## src/rtl/frac_symbol_clk_gen.sv

```systemverilog
// Fractional-N symbol clock generator: symbol pulse, stretched strobe and NCO-derived ADC clock, all on clk_4x.
// Define CDR_PHASE_ADJ_EN to enable the early/late one-cycle phase nudge from the CDR loop.
module frac_symbol_clk_gen #(
    parameter int unsigned INT_W    = 10,
    parameter int unsigned FRAC_W   = 22,
    parameter int unsigned ACC_W    = 16,
    parameter int unsigned STRETCH  = 3,
    parameter bit          ADC_SYNC = 1'b1
) (
    input  logic              clk_4x,
    input  logic              reset,
    input  logic              i_en,
    input  logic              i_cfg_valid,
    output logic              o_cfg_ready,
    input  logic [INT_W-1:0]  i_cfg_div,
    input  logic [FRAC_W-1:0] i_cfg_frac,
    input  logic [ACC_W-1:0]  i_cfg_adc_step,
    input  logic              i_adj_early,
    input  logic              i_adj_late,
    output logic              o_sym_pulse,
    output logic              o_sym_strobe,
    output logic              o_adc_clk
);
    localparam int unsigned LEN_W = INT_W + 1;
    localparam int unsigned STR_W = (STRETCH > 1) ? $clog2(STRETCH) : 1;

    logic [INT_W-1:0]  r_div_q;
    logic [FRAC_W-1:0] r_frac_q;
    logic [ACC_W-1:0]  r_step_q;
    logic [LEN_W-1:0]  r_cnt;
    logic [LEN_W-1:0]  r_len;
    logic [FRAC_W-1:0] r_facc;
    logic [ACC_W-1:0]  r_aacc;
    logic [STR_W-1:0]  r_scnt;
    logic              r_pend_v;
    logic [INT_W-1:0]  r_pend_div;
    logic [FRAC_W-1:0] r_pend_frac;
    logic [ACC_W-1:0]  r_pend_step;
    logic              r_cfg_ready;
    logic              r_sym_pulse;
    logic              r_sym_strobe;

    logic              w_cfg_fire;
    logic              w_wrap;
    logic              w_carry;
    logic              w_adj_inc;
    logic              w_adj_dec;
    logic [INT_W-1:0]  w_cfg_div_cl;
    logic [FRAC_W:0]   w_frac_sum;
    logic [LEN_W-1:0]  w_len_sum;
    logic [LEN_W-1:0]  w_len_next;

    assign w_cfg_fire   = i_cfg_valid & r_cfg_ready;
    assign w_cfg_div_cl = (i_cfg_div < INT_W'(2)) ? INT_W'(2) : i_cfg_div;
    assign w_wrap       = (r_cnt == (r_len - LEN_W'(1)));
    assign w_frac_sum   = {1'b0, r_facc} + {1'b0, r_frac_q};
    assign w_carry      = w_frac_sum[FRAC_W];
    // adj is -1/0/+1; div_q >= 2 so the subtraction cannot underflow
    assign w_len_sum    = {1'b0, r_div_q} + LEN_W'(w_carry) + LEN_W'(w_adj_inc) - LEN_W'(w_adj_dec);
    assign w_len_next   = (w_len_sum < LEN_W'(2)) ? LEN_W'(2) : w_len_sum;

    // Period counter, fractional accumulator, config shadowing, stretch and ADC NCO
    always_ff @(posedge clk_4x) begin
        if (reset) begin
            r_div_q      <= INT_W'(2);
            r_frac_q     <= '0;
            r_step_q     <= '0;
            r_cnt        <= '0;
            r_len        <= LEN_W'(2);
            r_facc       <= '0;
            r_aacc       <= '0;
            r_scnt       <= '0;
            r_pend_v     <= 1'b0;
            r_pend_div   <= '0;
            r_pend_frac  <= '0;
            r_pend_step  <= '0;
            r_cfg_ready  <= 1'b1;
            r_sym_pulse  <= 1'b0;
            r_sym_strobe <= 1'b0;
        end else if (!i_en) begin
            r_cnt        <= '0;
            r_facc       <= '0;
            r_aacc       <= '0;
            r_scnt       <= '0;
            r_sym_pulse  <= 1'b0;
            r_sym_strobe <= 1'b0;
            r_cfg_ready  <= ~r_pend_v;
            if (w_cfg_fire) begin
                r_div_q  <= w_cfg_div_cl;
                r_frac_q <= i_cfg_frac;
                r_step_q <= i_cfg_adc_step;
                r_len    <= LEN_W'(w_cfg_div_cl);
            end else begin
                r_len    <= LEN_W'(r_div_q);
            end
        end else begin
            r_sym_pulse <= w_wrap;
            r_aacc      <= (w_wrap && ADC_SYNC) ? '0 : r_aacc + r_step_q;
            r_cfg_ready <= ~(r_pend_v | w_cfg_fire);
            if (w_wrap) begin
                r_cnt        <= '0;
                r_sym_strobe <= 1'b1;
                r_scnt       <= STR_W'(STRETCH - 1);
                if (r_pend_v) begin
                    r_div_q  <= r_pend_div;
                    r_frac_q <= r_pend_frac;
                    r_step_q <= r_pend_step;
                    r_facc   <= '0;
                    r_len    <= LEN_W'(r_pend_div);
                    r_pend_v <= 1'b0;
                end else begin
                    r_facc   <= w_frac_sum[FRAC_W-1:0];
                    r_len    <= w_len_next;
                end
            end else begin
                r_cnt <= r_cnt + LEN_W'(1);
                if (r_scnt != '0) begin
                    r_scnt <= r_scnt - STR_W'(1);
                end else begin
                    r_sym_strobe <= 1'b0;
                end
            end
            if (w_cfg_fire) begin
                r_pend_v    <= 1'b1;
                r_pend_div  <= w_cfg_div_cl;
                r_pend_frac <= i_cfg_frac;
                r_pend_step <= i_cfg_adc_step;
            end
        end
    end

`ifdef CDR_PHASE_ADJ_EN
    logic r_adj_inc;
    logic r_adj_dec;
    logic w_early;
    logic w_late;

    assign w_early = i_adj_early & ~i_adj_late;
    assign w_late  = i_adj_late & ~i_adj_early;

    // First strobe in a period wins; a strobe on the pulse edge lands in the following period
    always_ff @(posedge clk_4x) begin
        if (reset) begin
            r_adj_inc <= 1'b0;
            r_adj_dec <= 1'b0;
        end else if (i_en) begin
            if (w_wrap || (!r_adj_inc && !r_adj_dec)) begin
                r_adj_inc <= w_late;
                r_adj_dec <= w_early;
            end
        end
    end

    assign w_adj_inc = r_adj_inc;
    assign w_adj_dec = r_adj_dec;
`else
    logic w_unused_adj;
    assign w_unused_adj = i_adj_early ^ i_adj_late;
    assign w_adj_inc    = 1'b0;
    assign w_adj_dec    = 1'b0;
`endif

    assign o_cfg_ready  = r_cfg_ready;
    assign o_sym_pulse  = r_sym_pulse;
    assign o_sym_strobe = r_sym_strobe;
    assign o_adc_clk    = r_aacc[ACC_W-1];

endmodule
```

## config.mk

```make
export PLATFORM = ihp-sg13g2
export DESIGN_NAME = frac_symbol_clk_gen
export DESIGN_NICKNAME = d
export VERILOG_FILES = /design/src/rtl/frac_symbol_clk_gen.sv
export SDC_FILE = /design/constraint.sdc
export NUM_CORES = 1
export LEC_CHECK = 0
export ABC_CLOCK_PERIOD_IN_PS = 2500
export BUFFER_PORTS_ARGS = -buffer_cell sg13g2_buf_2
export CAP_MARGIN = 20
export CELL_PAD_IN_SITES_DETAIL_PLACEMENT = 1
export CELL_PAD_IN_SITES_GLOBAL_PLACEMENT = 1
export CORE_MARGIN = 25
export CORE_UTILIZATION = 30
export CTS_BUF_LIST = sg13g2_buf_4 sg13g2_buf_8
export CTS_CLUSTER_SIZE = 4
export DETAILED_ROUTE_END_ITERATION = 8
export GPL_ROUTABILITY_DRIVEN = 0
export PLACE_DENSITY = 0.59
export SLEW_MARGIN = 20
export SYNTH_ARGS = -nofsm -noshare
export SYNTH_HDL_FRONTEND = slang
export SYNTH_SLANG_ARGS = --single-unit
```

## constraint.sdc

```tcl
create_clock -name clk_4x -period 2.5 [get_ports clk_4x]
set_input_delay 0.25 -clock clk_4x [delete_from_list [all_inputs] [get_ports clk_4x]]
set_output_delay 0.25 -clock clk_4x [all_outputs]
set_load 0.02 [all_outputs]
```

==> results of run 1 <==
final timing paths:
path                           from                          end  cells past startpoint
max           r_len[1]$_SDFFE_PP1P_      r_div_q[2]$_SDFFE_PP0P_                     14
min                   i_cfg_frac[3]  r_pend_frac[3]$_SDFFE_PP0P_                      3
max reg2reg   r_len[1]$_SDFFE_PP1P_      r_div_q[2]$_SDFFE_PP0P_                     14
min reg2reg  r_scnt[0]$_SDFFE_PP0P_       r_scnt[0]$_SDFFE_PP0P_                      1
repair_timing:
item | in CTS | in global routing
setup buffers | 0 | 2
endpoints found under the setup margin | 0 | 5
hold buffers | 0 | 0
power breakdown:
group	internal, mW	total, mW	switching [mW]
Clock	1.44	2.26	0.817
Combinational	0.200	0.524	0.323
Sequential	3.66	3.74	0.0810
state kept, by name, indices dropped and copies added (netlist names), 11 cells and up:
register / flops
r_pend_frac: 22
r_step_q: 16
r_facc: 22
r_len: 11
r_cnt: 11
r_pend_step: 16
r_frac_q: 22
r_aacc: 16
per-stage QoR:
stage	area, um2	cells	worst slack (ns)
6_report	20800	1538	0.264
5_1_grt	20800	1538	0.00316
4_1_cts	20800	1536	0.154
3_5_place_dp	19600	1485	0.175
3_3_place_gp	19600	1485	0.238
2_1_floorplan	19400	1429	0.635
layout make-up:
type | count | area [um2] | share of cell area [%]
clock inverters | 2 | 10.9 | 0.0523
tie cells | 162 | 1180 | 5.65
inverters | 38 | 207 | 0.995
flip-flops and latches | 162 | 7940 | 38.2
clock buffers | 49 | 1160 | 5.56
multi-input cells | 965 | 8970 | 43.2
repair buffers | 160 | 1340 | 6.43
kinds of logic after synthesis:
logic type             after synthesis
multiplexers                         8
flip-flops                         162
other                                1
AO/OA/AOI/OAI                      315
buffers and inverters              140
XOR/XNOR                            71
AND/OR/NAND/NOR                    571
cells in the mapped netlist (4+ instances only):
cell type,instances
dfrbpq_1,162
nor2_1,146
nor3_1,29
xor2_1,22
nand2_1,208
a22oi_1,15
nor4_1,13
a221oi_1,19
xnor2_1,49
buf_1,59
buf_4,11
o21ai_1,114
or2_1,17
nand3b_1,14
nor2b_1,11
buf_8,10
nand3_1,21
nor4_2,4
nand4_1,10
inv_1,38
a21o_1,13
buf_2,20
a21oi_1,152
or3_1,8
and2_1,70
nand2b_1,7
mux2_1,7
per-layer routing:
layer   vias to the layer above  part of all wire (%)  GRT usage [%]
Metal3                       77                    44           9.57
Metal2                     3762                    55           14.5
Metal4                        2                   1.4              0
Metal1                     4751                     -              -
Metal5                        -                 0.018              0
critical path: cells and delay by family, from the launching register on:
kind	cells	cell delay (ns)
and+or+nand+nor	7	1.03
AOI/OAI and AO/OA	4	0.50
buffers and inverters	3	0.38
DFF	1	0.20
==> results_dict.tcl, run 1 <==
set metrics [dict create \
    status "finished, violations left" \
    violations "max-fanout violations" \
    die_area_um2 87800 \
    fmax_mhz 447 \
    syn2layout_area_growth_pct 14.3 \
    fin_skew_ns 0.00827 \
    root_buffer "buf_8" \
    seq_area_frac_synth_pct 43.6 \
    ant_nets 0 \
    crit_type "reg -> reg" \
    io_pins 58 \
    maxCapViolCount 0 \
    tightest_slew_ns 0.422 \
    netlist_instances 1268 \
    yosys-top-cells-area "dfrbpq_1 (44%), nand2_1 (8.3%), a21oi_1 (7.6%), nor2_1 (5.8%), o21ai_1 (5.7%)" \
    place_hpwl_um 30000 \
    drtPass1Iterations 4 \
    peakVddDrop_mv 9.46 \
    synth_comb_area_leader "simple AND/OR/NAND/NOR gates" \
    cts_resized 0 \
    min_path_type "in -> reg" \
    total_power_mw 6.52 \
    cp-end-kind "flop" \
    layout_common_cells "nand2_1 (208), dfrbpq_1 (162), tiehi (162)" \
    clk_latency_ns 0.31 \
    synth_top_area_share_pct 43.6 \
    nNetsFinal 1592 \
    finalHoldWorstSlack_ns 0.119 \
    period_needed_ns 2.24 \
    ys.flop_type "dfrbpq_1" \
    antenna_found_initial 0 \
    vias 8592 \
    yosys.area_share.simple_pct 26.1 \
    finalSetupViolCount 0 \
    max_slew_margin_pct 83.2 \
    r2r_slack_ns 0.26 \
    n_fill_cell 4407 \
    utilization_pct 35.0 \
    setup_tns_ns 0 \
    startpoint_type "flop" \
    wl_metal3_um 16900 \
    cts_buffers 49 \
    path_max_fanout 8 \
    grt.overflow.total 0 \
    required_ns 2.70 \
    fp.dieW_um 296 \
    clk_pin_slew_ns 0.03 \
    cp.arrival_ns 2.43 \
    power_density_nw_per_um2 313 \
    fin_crit_sh_pct 89.4 \
    drv_slew 0 \
    cellLeakagePower_nw 2350 \
    ys_types 38 \
    metal4_length_um 544 \
    grt_max_degree 17 \
    slowest_delay_ns 0.29 \
    grt_pass1_wl_um 62000 \
    grt_pass1_vias 9380 \
    synth-xor-area-share_pct 5.67 \
    crit_slowest_cell "or4_1" \
    wl_metal2_um 21100 \
    layout_commonest_cell "nand2_1" \
    portBuffers 55 \
    avgRoutedWirePerCell_um 25.1 \
    cts_max_level 5 \
    drt_iter0_markers 331 \
    tap_cells 0 \
    start_util_pct 30.6 \
    rsz0062_at_grt "no" \
    postRouteWirelength_um 38500 \
    coreArea_um2 59500 \
    layout-drive-gt1-share_pct 8.52 \
    via_per_inst 5.59 \
    hold_viol 0 \
    die_h_um 296 \
    synth_area_um2 18200 \
    diodes 0 \
    synth_mux_area_share_pct 0.808 \
    drv_fanout 1 \
    clkSinkCount 162 \
    track_usage_pct 5.89 \
    synth_area_per_cell_um2 14.3 \
    cts_buffer_depth 3 \
    drc 0 \
    cts_tree "built" \
    crit_chain "or4_1 -> nor4_2 -> nand4_1 -> a21oi_1 -> nor3_1 -> a221oi_1 -> nand3_1 -> o21ai_1 -> buf_8 -> buf_8 -> buf_1 -> nand2_1 -> o21ai_1 -> nor2_1" \
    synth_top_area_cell "dfrbpq_1" \
    row_count 64 \
    synth-seq-cells 162 \
    synth_compound_area_share_pct 16.7 \
    synth-warning-count 1 \
]
(Power assumes the default switching activity.)
==> inputs of run 2 (changes only) <==
--- a/config.mk
+++ b/config.mk
@@ -5,6 +5,7 @@
 export SDC_FILE = /design/constraint.sdc
 export NUM_CORES = 1
 export LEC_CHECK = 0
+export ABC_AREA = 1
 export ABC_CLOCK_PERIOD_IN_PS = 2500
 export BUFFER_PORTS_ARGS = -buffer_cell sg13g2_buf_2
 export CAP_MARGIN = 20
==> run 2 against run 1 <==
- the run ends with max-fanout violations, negative setup slack unresolved
- global-route usage about the same
- via count decreased by 1.1%
- sequential power grew 1%
- critical endpoint is now r_len[8]$_SDFFE_PP0P_
- largest power group unchanged
==> results_dict.tcl, run 2 <==
set metrics [dict create \
    status "finished, violations left" \
    violations "max-fanout violations, negative setup slack" \
    nNetsFinal 1652 \
    ys_types 33 \
    synth_area_per_cell_um2 14.2 \
    portBuffers 55 \
    yosysMostFrequentCell "o21ai_1" \
    postRouteWirelength_um 35900 \
    layout-drive-gt1-share_pct 13.8 \
    startpoint_type "flop" \
    drv_fanout 1 \
    drt_iter0_markers 320 \
    fmax_mhz 379 \
    row_count 61 \
    grt_pass1_wl_um 57100 \
    cts_buffer_depth 3 \
    fp.dieW_um 283 \
    setup_tns_ns -1.20 \
    vias 8501 \
    fin_skew_ns 0.0152 \
    max_slew_margin_pct 79.0 \
    synth_commonest_cells "o21ai_1 (169), nand2_1 (168), dfrbpq_1 (162), a21oi_1 (155), inv_1 (125)" \
    track_usage_pct 5.93 \
    synth-xor-area-share_pct 3.56 \
    finalHoldWorstSlack_ns 0.116 \
    cp.arrival_ns 2.84 \
    place_hpwl_um 26000 \
    via_per_inst 5.32 \
    synth_comb_area_leader "simple AND/OR/NAND/NOR gates" \
    die_area_um2 80300 \
    cts_tree "built" \
    crit_start "r_facc[1]$_SDFFE_PP0P_" \
    finalSetupViolCount 12 \
    syn2layout_area_growth_pct 27.9 \
    crit_path_frequent_cell "nand2_2" \
    layout_commonest_cell "buf_1" \
    min_path_type "in -> reg" \
    drv_slew 0 \
    tightest_slew_ns 0.528 \
    cp-end-kind "flop" \
    peakVddDrop_mv 3.73 \
    synth_mux_area_share_pct 0 \
    fin_crit_sh_pct 106 \
    rr_startpoint "r_facc[1]$_SDFFE_PP0P_" \
    avgRoutedWirePerCell_um 22.5 \
    synth_area_um2 16300 \
    yosys-top-cells-area "dfrbpq_1 (49%), o21ai_1 (9.4%), a21oi_1 (8.6%), nand2_1 (7.5%), nor2_1 (4.4%)" \
    drtPass1Iterations 4 \
    clk_latency_ns 0.31 \
    place_ws_ns -0.0604 \
    cellLeakagePower_nw 1990 \
    path_max_fanout 3 \
    layout_common_cells "buf_1 (203), o21ai_1 (169), tiehi (162)" \
    diodes 0 \
    die_h_um 283 \
    cts_max_level 5 \
    tap_cells 0 \
    io_pins 58 \
    synth_compound_area_share_pct 20.0 \
    n_fill_cell 3997 \
    reg_top3 "r_facc x22, r_frac_q x22, r_pend_frac x22" \
    grt_max_degree 17 \
    maxCapViolCount 0 \
    clk_pin_slew_ns 0.03 \
    coreArea_um2 53700 \
    min_from "reset" \
    period_needed_ns 2.64 \
    clkSinkCount 162 \
    slowest_delay_ns 0.20 \
    synth-warning-count 1 \
    synth_top_area_share_pct 48.6 \
    synth-seq-cells 162 \
    grt.overflow.total 0 \
    drc 0 \
    synth_top_area_cell "dfrbpq_1" \
    power_density_nw_per_um2 321 \
    cts_buffers 49 \
    ant_nets 0 \
    seq_area_frac_synth_pct 48.6 \
    ys.flop_type "dfrbpq_1" \
    crit_slowest_cell "dfrbpq_2" \
    required_ns 2.70 \
    start_util_pct 30.4 \
    antenna_found_initial 0 \
    yosys.area_share.simple_pct 20.7 \
    grt_pass1_vias 9176 \
    setup_ws_ns -0.138 \
    netlist_instances 1150 \
    utilization_pct 38.9 \
    hold_viol 0 \
    crit_type "reg -> reg" \
    rsz0062_at_grt "yes" \
    root_buffer "buf_8" \
]
run 2: changes by cell type after synthesis, moves of 10 or more:
cell	delta
a221oi_1	-11
o21ai_1	+55
buf_8	-10
buf_2	-13
nand2_2	+20
nor4_1	-11
nand2_1	-40
nor2_1	-47
xor2_1	-12
xnor2_1	-19
and2_1	-66
inv_1	+87
run 2: critical path, delay by kind of cell (launching register included):
| kind | cells | cell delay [ns] |
|---|---|---|
| AOI/OAI and AO/OA | 1 | 0.16 |
| buffers and inverters | 2 | 0.22 |
| DFF | 1 | 0.20 |
| and+or+nand+nor | 32 | 1.95 |
run 2: final cells by class:
cell class	count	area [um2]	share of cell area (%)
clock buffer	49	1160	5.53
clock inverter	2	10.9	0.0521
sequential	162	7940	38.0
multi-input combinational	800	7380	35.4
inverter	126	691	3.31
timing repair buffer	297	2520	12.1
tie	162	1180	5.63
run 2: where the power goes:
group	internal, mW	switching [mW]
logic	0.263	0.393
registers	3.71	0.0820
clock network	1.44	0.807
total	5.41	1.28
run 2: routing by layer:
layer	global-route usage, %	routed length (um)	up-vias
Metal2	15.1	20600	3800
Metal3	9.11	14900	57
Metal1	-	-	4644
Metal5	0	0	-
Metal4	0.106	446	0
run 2: logic make-up after synthesis:
kind of cell | count (synthesis)
buffers and inverters | 187
AO/OA/AOI/OAI | 349
XOR/XNOR | 40
flip-flops | 162
AND/OR/NAND/NOR | 411
other | 1
run 2: path summary, 6_finish.rpt:
path | cells after the start | slack, ns | endpoint
setup / recovery | 35 | -0.14 | r_len[8]$_SDFFE_PP0P_
hold / removal | 2 | 0.12 | r_len[10]$_SDFFE_PP0P_
setup reg to reg | 35 | -0.14 | r_len[8]$_SDFFE_PP0P_
hold reg to reg | 1 | 0.29 | r_scnt[0]$_SDFFE_PP0P_
run 2: stage by stage:
stage	cell area (um2)	power (mW)	cells
global route	20900	6.97	1598
global placement	18800	4.43	1451
finish	20900	6.69	1598
detailed placement	18800	4.45	1451
CTS	20800	6.72	1610
floorplan	17500	4.20	1311
run 2: repair_timing:
item / CTS / global route
gates resized for setup: 10 / 49
setup buffers: 111 / 28
setup endpoints to repair: 12 / 94
hold buffers: 0 / 0
pin swaps: 14 / 31
==> inputs of run 3 (changes only) <==
--- a/config.mk
+++ b/config.mk
@@ -17,7 +17,7 @@
 export CTS_CLUSTER_SIZE = 4
 export DETAILED_ROUTE_END_ITERATION = 8
 export GPL_ROUTABILITY_DRIVEN = 0
-export PLACE_DENSITY = 0.59
+export PLACE_DENSITY = 0.58
 export SLEW_MARGIN = 20
 export SYNTH_ARGS = -nofsm -noshare
 export SYNTH_HDL_FRONTEND = slang
==> run 3 against run 2 <==
- critical path type unchanged
- count of clock-buffer cells in the layout unchanged
- clock power about the same
- global-route usage down 0.32 points
- hold slack got worse by 0.0044 ns
- the flow still finishes with violations (max-fanout violations, negative setup slack)
- sequential share of layout area grew 1.1 points
==> results_dict.tcl, run 3 (synthesized netlist as in run 2, its figures left out) <==
set metrics [dict create \
    status "finished, violations left" \
    violations "max-fanout violations, negative setup slack" \
    io_pins 58 \
    diodes 0 \
    multi_input_area_um2 7380 \
    slowest_delay_ns 0.18 \
    path_max_fanout 3 \
    setup_ws_ns -0.114 \
    clkSinkCount 162 \
    n_fill_cell 3965 \
    cts_buffers 49 \
    start_util_pct 30.4 \
    cp_top_family "simple AND/OR/NAND/NOR gates" \
    grt.overflow.total 0 \
    rsz0062_at_grt "yes" \
    grt_pass1_vias 8719 \
    crit_type "reg -> reg" \
    reg_top3 "r_facc x22, r_frac_q x22, r_pend_frac x22" \
    clk_latency_ns 0.31 \
    cts_max_level 5 \
    cts_buffer_depth 3 \
    utilization_pct 37.8 \
    total_power_mw 6.69 \
    ctsHoldBuffers 0 \
    hold_viol 0 \
    min_path_type "in -> reg" \
    crit_buf_inv 1 \
    drtPass1Iterations 4 \
    fin_crit_sh_pct 105 \
    cp-end-kind "flop" \
    metal4_length_um 202 \
    clk_pin_slew_ns 0.03 \
    peakVddDrop_mv 8.64 \
    cp.arrival_ns 2.80 \
    area.sequential_um2 7940 \
    root_buffer "buf_8" \
    drc 0 \
    tap_cells 0 \
    grt_max_degree 17 \
    drv_fanout 1 \
    maxCapViolCount 0 \
    power_density_nw_per_um2 330 \
    layout_commonest_cell "o21ai_1" \
    die_h_um 283 \
    cellLeakagePower_nw 2030 \
    syn2layout_area_growth_pct 24.3 \
    wl_metal2_um 18900 \
    track_usage_pct 5.61 \
    vias 8145 \
    portBuffers 55 \
    cts_tree "built" \
    wl_metal3_um 15000 \
    layout-drive-gt1-share_pct 13.8 \
    via_per_inst 5.33 \
    max_slew_margin_pct 88.6 \
    drt_iter0_markers 247 \
    fp.dieW_um 283 \
    drv_slew 0 \
    crit_slowest_cell "dfrbpq_1" \
    ant_nets 0 \
    die_area_um2 80300 \
    crit_path_frequent_cell "nand2_2" \
    finalSetupViolCount 8 \
    layout_common_cells "o21ai_1 (169), tiehi (162), nand2_1 (159)" \
    startpoint_type "flop" \
    postRouteWirelength_um 34200 \
    antenna_found_initial 0 \
    grt_pass1_wl_um 54000 \
    place_hpwl_um 26100 \
    fin_skew_ns 0.00735 \
    required_ns 2.69 \
    tightest_slew_ns 0.285 \
    nNetsFinal 1581 \
    period_needed_ns 2.61 \
    avgRoutedWirePerCell_um 22.4 \
    fmax_mhz 383 \
    coreArea_um2 53700 \
    row_count 61 \
]
==> run 3: cell count changes in the layout (fill, tap and decap cells not counted), sizes merged <==
| cell | previous run | this run |
|---|---|---|
| buf | 346 | 275 |
==> run 3: worst paths after layout <==
kind / from / to / slack, ns / cells past startpoint
setup / recovery: r_facc[0]$_SDFFE_PP0P_ / r_len[8]$_SDFFE_PP0P_ / -0.11 / 35
hold / removal: reset / r_len[10]$_SDFFE_PP0P_ / 0.11 / 2
setup reg to reg: r_facc[0]$_SDFFE_PP0P_ / r_len[8]$_SDFFE_PP0P_ / -0.11 / 35
hold reg to reg: r_scnt[0]$_SDFFE_PP0P_ / r_scnt[0]$_SDFFE_PP0P_ / 0.28 / 1
==> run 3: per-stage QoR <==
| step | hold slack (ns) | TNS (ns) | cells | instance area, um2 | setup WS (ns) |
|---|---|---|---|---|---|
| final | 0.111 | -0.392 | 1527 | 20300 | -0.114 |
| after detailed placement | 0.272 | -0.315 | 1446 | 18700 | -0.0672 |
| after floorplan | 0.246 | 0 | 1311 | 17500 | 0.0888 |
| after global routing | 0.0795 | -3.45 | 1527 | 20300 | -0.381 |
| after global placement | 0.264 | -0.144 | 1446 | 18700 | -0.0453 |
| after CTS | 0.0875 | -0.285 | 1512 | 20000 | -0.0812 |
==> run 3: report_power, final <==
part	switching, mW	internal [mW]	total [mW]
Sequential	0.0819	3.71	3.79
Clock	0.819	1.44	2.26
Combinational	0.387	0.253	0.640
==> run 3: routing by layer <==
layer	track usage, %	up-vias	part of all wire [%]
Metal5	0	-	0.020
Metal4	0	2	0.59
Metal3	9.14	46	44
Metal2	13.8	3576	55
Metal1	-	4521	-
==> run 3: final cells by class <==
type / instances / share of cell area [%]
Clock inverter: 2 / 0.0536
Multi-Input combinational cell: 800 / 36.4
Tie cell: 162 / 5.79
Clock buffer: 49 / 5.70
Sequential cell: 162 / 39.1
Inverter: 126 / 3.42
Timing Repair Buffer: 226 / 9.52
==> run 3: what timing repair did <==
| action | CTS | global route |
|---|---|---|
| gates cloned | 0 | 0 |
| endpoints found under the setup margin | 8 | 95 |
| pin swaps | 8 | 24 |
| setup buffers | 15 | 18 |
| resized for setup | 8 | 39 |
==> run 3: worst reg2reg max path, delay by kind of cell (launching register included) <==
kind	cells	stage delay, ns
simple gates	33	2.08
flops	1	0.18
compound gates	1	0.13
buf+inv	1	0.10
